`src/rtl/uart_tx_arbiter.sv`:
```
// Packet-granular round-robin arbiter sharing one UART TX FIFO push port
// between several byte-stream sources, with an optional source-ID header.
module uart_tx_arbiter #(
    parameter int NUM_SRC = 3,
    parameter int DATA_WIDTH = 8,
    parameter bit HDR_EN = 1'b1,
    parameter logic [DATA_WIDTH-1:0] HDR_BASE = 8'hA0,
    localparam int GW = $clog2(NUM_SRC)
) (
    input  logic                          clk,
    input  logic                          reset,
    input  logic [NUM_SRC-1:0]            src_valid,
    input  logic [NUM_SRC*DATA_WIDTH-1:0] src_data,
    input  logic [NUM_SRC-1:0]            src_last,
    output logic [NUM_SRC-1:0]            src_ready,
    output logic [DATA_WIDTH-1:0]         tx_data,
    output logic                          push,
    input  logic                          tx_fifo_full,
    output logic [GW-1:0]                 grant,
    output logic                          busy
);

    typedef enum logic [1:0] {
        IDLE,
        HDR,
        PAYLOAD
    } state_t;

    state_t state, state_d;
    logic [GW-1:0] grant_q, grant_d;
    logic [GW-1:0] last_grant_q, last_grant_d;
    logic [GW-1:0] winner;
    logic found;
    logic [DATA_WIDTH-1:0] sel_data;
    logic sel_valid;
    logic sel_last;
    logic [DATA_WIDTH-1:0] hdr_byte;

    // Search starts one past the previous owner so every waiter is reached.
    always_comb begin
        int idx_i;
        logic [GW-1:0] idx;
        winner = last_grant_q;
        found = 1'b0;
        for (int k = 1; k <= NUM_SRC; k++) begin
            idx_i = (int'(last_grant_q) + k) % NUM_SRC;
            idx = GW'(idx_i);
            if (!found && src_valid[idx]) begin
                found = 1'b1;
                winner = idx;
            end
        end
    end

    always_comb begin
        sel_data = '0;
        sel_valid = 1'b0;
        sel_last = 1'b0;
        for (int i = 0; i < NUM_SRC; i++) begin
            if (grant_q == GW'(i)) begin
                sel_data = src_data[i*DATA_WIDTH +: DATA_WIDTH];
                sel_valid = src_valid[i];
                sel_last = src_last[i];
            end
        end
    end

    assign hdr_byte = HDR_BASE + DATA_WIDTH'(grant_q);

    always_comb begin
        state_d = state;
        grant_d = grant_q;
        last_grant_d = last_grant_q;
        push = 1'b0;
        tx_data = '0;
        unique case (state)
            IDLE: begin
                if (found) begin
                    grant_d = winner;
                    state_d = HDR_EN ? HDR : PAYLOAD;
                end
            end
            HDR: begin
                tx_data = hdr_byte;
                push = !tx_fifo_full;
                if (push) begin
                    state_d = PAYLOAD;
                end
            end
            PAYLOAD: begin
                tx_data = sel_data;
                push = sel_valid && !tx_fifo_full;
                if (push && sel_last) begin
                    state_d = IDLE;
                    last_grant_d = grant_q;
                end
            end
            default: begin
                state_d = IDLE;
            end
        endcase
        for (int i = 0; i < NUM_SRC; i++) begin
            src_ready[i] = (state == PAYLOAD) && push
                           && (grant_q == GW'(i));
        end
    end

    always_ff @(posedge clk or posedge reset) begin
        if (reset) begin
            state <= IDLE;
            grant_q <= '0;
            last_grant_q <= GW'(NUM_SRC - 1);
        end else begin
            state <= state_d;
            grant_q <= grant_d;
            last_grant_q <= last_grant_d;
        end
    end

    assign grant = grant_q;
    assign busy = (state != IDLE);

endmodule

```
`config.mk`:
```
export PLATFORM = asap7
export DESIGN_NAME = uart_tx_arbiter
export DESIGN_NICKNAME = d
export VERILOG_FILES = /design/src/rtl/uart_tx_arbiter.sv
export SDC_FILE = /design/constraint.sdc
export NUM_CORES = 1
export LEC_CHECK = 0
export ABC_CLOCK_PERIOD_IN_PS = 220
export BUFFER_PORTS_ARGS = -buffer_cell BUFx2_ASAP7_75t_R
export CAP_MARGIN = 15
export CORE_MARGIN = 2.5
export CORE_UTILIZATION = 35
export CORNER = TC
export CTS_CLUSTER_SIZE = 10
export DETAILED_ROUTE_END_ITERATION = 7
export PLACE_DENSITY = 0.79
export SYNTH_ARGS = -nofsm -noshare
export SYNTH_HDL_FRONTEND = slang
export SYNTH_SLANG_ARGS = --single-unit
```
`constraint.sdc`:
```
# times in ps, capacitances in fF
create_clock -name clk -period 220 [get_ports clk]
set_input_delay 44 -clock clk [delete_from_list [all_inputs] [get_ports clk]]
set_output_delay 44 -clock clk [all_outputs]
set_load 10 [all_outputs]
```
======== Word level (Yosys, flattened, before mapping) ========
Cells that the tools add are included.
word-level totals
  register bits after elaboration ......... 6
  output and inout bits ................... 15
  logic and storage cells ................. 64
  input bits .............................. 33
operators by class
  $lt $le $gt $ge ......................... 3
  reductions and logical operators ........ 17
  equal/unequal tests ..................... 7
  muxes and demuxes ....................... 27
  divide/modulo/power cells ............... 3
  $add $sub $neg .......................... 4
operators by type and width
  operator                                                                      number
  32-bit by 3-bit remainder unit with 32-bit output, second input constant      3
  8-bit 2-to-1 mux                                                              3
  8-bit one-hot mux with 2 select lines                                         1
  1-bit 2-to-1 mux                                                              12
  2-bit 2-to-1 mux                                                              6
  2-bit by 3-bit less-than comparator with 1-bit output, second input constant  3
  8-bit by 2-bit adder with 8-bit output, first input constant                  1
  1-bit logical AND                                                             8
  2-bit by 2-bit adder with 3-bit output, second input constant                 2
  1-bit binary-select mux with 2-bit select                                     3
  2-bit != test, second input constant                                          3
  2-bit one-hot mux with 3 select lines                                         1
  2-bit by 1-bit equality test with 1-bit output, second input constant         2
  2-bit equality test, second input constant                                    2
  2-bit zero test                                                               2
  2-bit AND reduction                                                           2
  2-bit by 1-bit adder with 3-bit output, second input constant                 1
  1-bit zero test                                                               3
  3-bit AND reduction                                                           1
  1-bit one-hot mux with 2 select lines                                         1
  2-bit nonzero test                                                            1

======== Longest topological paths before layout ========
  depth after elaboration ................. 13
  depth in mapped cells ................... 6
  depth with buffers taken out ............ 5

======== Least setup slack after synthesis ========
No wires, ideal clock.
  path type ............................... register to output
  from .................................... register grant_q[0], in the netlist grant[0]
  to ...................................... output port tx_data[0]
  required time ........................... 176.0 ps
  arrival time ............................ 235.8 ps
  cell stages (with the launch flop) ...... 6
  slack ................................... -59.8 ps
  cell sequence ........................... DFFASRHQNx1 > INVx1 > BUFx3 > AO21x1 > AO22x1 > AO22x1
on the way
  longest elaborated chain between the ends .. 5
  elaborated cells between the ends (all ways) .. 8
  classes of those cells .................. add/sub (1); eq/ne (2); mux (4); reduce/logical (1)
ends and longest elaborated chain
  what                                                                            line  text
  from (decl)                                                                     30    logic [GW-1:0] grant_q, grant_d;
  from (signal assigned)                                                          115   grant_q <= grant_d;
  branches (longest 4 deep; another with 8-bit by 2-bit adder with 8-bit output)  n/a
  8-bit one-hot mux with 2 select lines *                                         76    unique case (state)
  to (decl)                                                                       16    output logic [DATA_WIDTH-1:0] tx_data,
Every way passes the cells marked *.

======== Final worst setup path ========
  from .................................... register grant_q[0], in the netlist grant[0]
  to ...................................... output port tx_data[5]
Same word-level chain as after synthesis.

==> qor.yml <==
synthesis:
  synth.ff_latch_count: 6
  synth_common_cells: "AND2x2_ASAP7_75t_R (17), AO21x1_ASAP7_75t_R (15), AO22x1_ASAP7_75t_R (12)"
  syn-instance-count: 94
  seq_area_frac_synth_pct: 21.3
  synth_largest_type_area_fraction_pct: 21.3
  syn-mean-instance-area_um2: 0.114
  yosysMostFrequentCell: "AND2x2_ASAP7_75t_R"
  synth_top_flop_cell: "DFFASRHQNx1_ASAP7_75t_R"
  synth-warning-count: 1
  synth_area_leaders: "DFFASRHQNx1_ASAP7_75t_R (21%), AO22x1_ASAP7_75t_R (15%), AND2x2_ASAP7_75t_R (14%)"
  yosysUniqueCellTypes: 26
  synthDominantAreaCellType: "DFFASRHQNx1_ASAP7_75t_R"
  syn_area_um2: 10.7
  synthArstFlopShare_pct: 100
cells_and_area:
  multi_input_comb_area_um2: 7.79
  layout-drive-gt1-share_pct: 67.5
  diodes: 0
  number_of_nets_in_the_layout: 201
  syn_to_final_growth_pct: 84.1
  finish.instance_area_um2: 19.7
  layout.area.seq_um2: 2.27
  num-fill-cells: 125
run_status:
  violated_checks: "setup timing"
  run_status: "finished, violations left"
power_and_ir_drop:
  irDropWorstVdd_v: 0.0212
  cellLeakagePower_uw: 0.0209
  power.density_cell_area_mw_per_mm2: 33200
global_routing:
  total_routing_resource_utilization_after_global_routing_pct: 4.35
  first_global_vias: 1182
  grt_max_degree: 11
  grt_first_pass_wirelength_um: 591
  grt_overflow: 0
clock_network:
  cts-root-to-sink-buffers: 2
  clkLatencyLatePin_ps: 36
  clkSinkCount: 6
  h_tree_levels: 1
  cts_hold_buf: 0
  tritoncts.num_buffers: 3
  cts_tree: "done"
  path_clk_slew_ps: 13
  clk_root_buffer_cell: "BUFx2_ASAP7_75t_R"
timing:
  final.setup.tns_ps: -1032
  post-route-worst-setup-slack_ps: -83.3
  fmax_mhz: 3300
  setup_viol_count_final: 17
  final.min_clock_period_ps: 303
  max_slew_margin_pct: 81.9
  worst_clock_skew_ps: 2.27
  final_max_slew_viol_count: 0
  rsz0062_at_grt: "yes"
  worst_slew_pin_slew_ps: 58.0
  post-route-period-util_pct: 138
  finalHoldViolCount: 0
placement:
  io_buffer_count: 47
  detailed_place_hpwl_um: 330
  postPlaceCellArea_um2: 16.4
  gp_congestion: 0.487
route:
  m2Wirelength_um: 118
  m3RoutedLength_um: 168
  drt_first_iter_violations: 13
  post_route_drc: 0
  detailroute.wirelength.m4_um: 45
  detailroute.via_count: 1158
  drt-pass1-iter-count: 2
  detail_route.vias_per_cell: 5.68
  wl_um: 400
  routed_wire_length_per_instance_um: 1.96
  route.antenna.remaining_nets: 0
floorplan:
  start_util_pct: 38.3
  floorplan.core_area_um2: 28.0
  die-width_um: 10.5
  die_span_y_um: 10.5
  rows: 19
  io_pins: 48
  floorplan.die_area_um2: 111
critical_path:
  criticalPathCategory: "flip-flop to primary output"
  crit_required_ps: 176
  worst-endpoint-arrival_ps: 259
  worst-r2r-cell-count: 7
  critPathCaptureType: "primary output"
  worst_path_cell_chain: "BUFx3, AND2x2, AO21x1, AO22x1, AO21x2, BUFx6f"
  critical_path.max_fanout: 5
  critPathSlowestCell: "DFFASRHQNx1_ASAP7_75t_R"
  critPathLaunchType: "flip-flop"
  timing.critical_path.slowest_cell_delay_ps: 72
run:
  maxCapViolations: 0
min_path:
  timing.hold.worst.class: "primary input to asynchronous set/reset pin"
==> path summary, 6_finish.rpt <==
check / from / to / slack (ps)
worst min-delay path: reset / state[0] / 17
worst min register to register: last_grant_q[1] / last_grant_q[1] / 96
max in group asynchronous: reset / last_grant_q[1] / 166
worst max register to register: grant[0] / last_grant_q[0] / -33
min in group clk: tx_fifo_full / state[1] / 58
worst max-delay path: grant[0] / tx_data[5] / -83
==> area by class of cell <==
class                      count  area share, %
tap                           38           5.63
timing repair buffer          70           38.0
clock buffer                   3           1.11
multi-input combinational     71           39.5
sequential                     6           11.5
tie                            6           1.33
inverter                      10           2.81
==> cell families (layout without fill, tap and decap cells) <==
logic type,count (synthesis),in the layout,share of synthesized area [%]
flip-flops,6,6,21.3
other,1,6,0.409
AO/OA/AOI/OAI,37,37,37.5
AND/OR/NAND/NOR,33,33,29.3
buffers and inverters,16,83,10.4
adder cells (fa/ha/maj),1,1,1.23
==> state kept, by name, indices dropped and copies added (netlist names) <==
name / flops
grant: 2
last_grant_q: 2
state: 2
==> placed cells by master (no fill, tap or decap), drive strengths merged <==
master and instances:
AND2 18, AND3 3, AND4 2, AO21 15, AO22 13, AO32 2, AOI21 1, BUF 73
DFFASRHQN 6, INV 10, MAJ 1, NAND2 3, NAND3 2, NOR2 2, OA21 6, OR3 2
OR4 1, TIEHI 6
==> layer usage <==
metal  track usage, %  part of all wire [%]  vias to the layer above
M7                  0                     0                        -
M6                  0                     0                        0
M5               4.41                    17                        0
M4               2.69                    11                       46
M3               7.85                    42                       80
M2               6.78                    30                      561
M1                  -                     -                      471
==> worst max-delay path, delay by kind of cell, from the launching register on <==
kind | cells | cell delay (ps)
flops | 1 | 72
compound gates | 3 | 75
buf+inv | 2 | 54
simple gates | 1 | 21
==> per-stage QoR <==
step / total power [uW] / setup slack [ps] / hold WS [ps] / instances / util, %
final: 654 / -83.3 / 17.4 / 204 / 70.4
after global routing: 675 / -90.5 / 18.1 / 204 / 70.4
after CTS: 640 / -81.7 / 17.4 / 203 / 69.3
after detailed placement: 506 / -59.1 / 57.8 / 191 / 58.6
after global placement: 502 / -55.8 / 58.1 / 191 / 58.6
after floorplan: 429 / -33.9 / 36.2 / 99 / -
==> power breakdown <==
| part | leakage (uW) | total, uW | switching, uW | internal [uW] |
|---|---|---|---|---|
| Sequential | 0.00104 | 75.7 | 19.6 | 56.1 |
| Combinational | 0.0196 | 553 | 274 | 279 |
| Clock | 0.000205 | 25.2 | 11.4 | 13.8 |
| Total | 0.0209 | 654 | 305 | 349 |
==> timing repair <==
action                                  in CTS  in global routing
endpoints found under the setup margin      18                 18
cloned                                       2                  0
pin swaps                                    9                  5
setup buffers                                7                  3
resized for setup                           58                  5
Power figures use the tool's default switching activity.
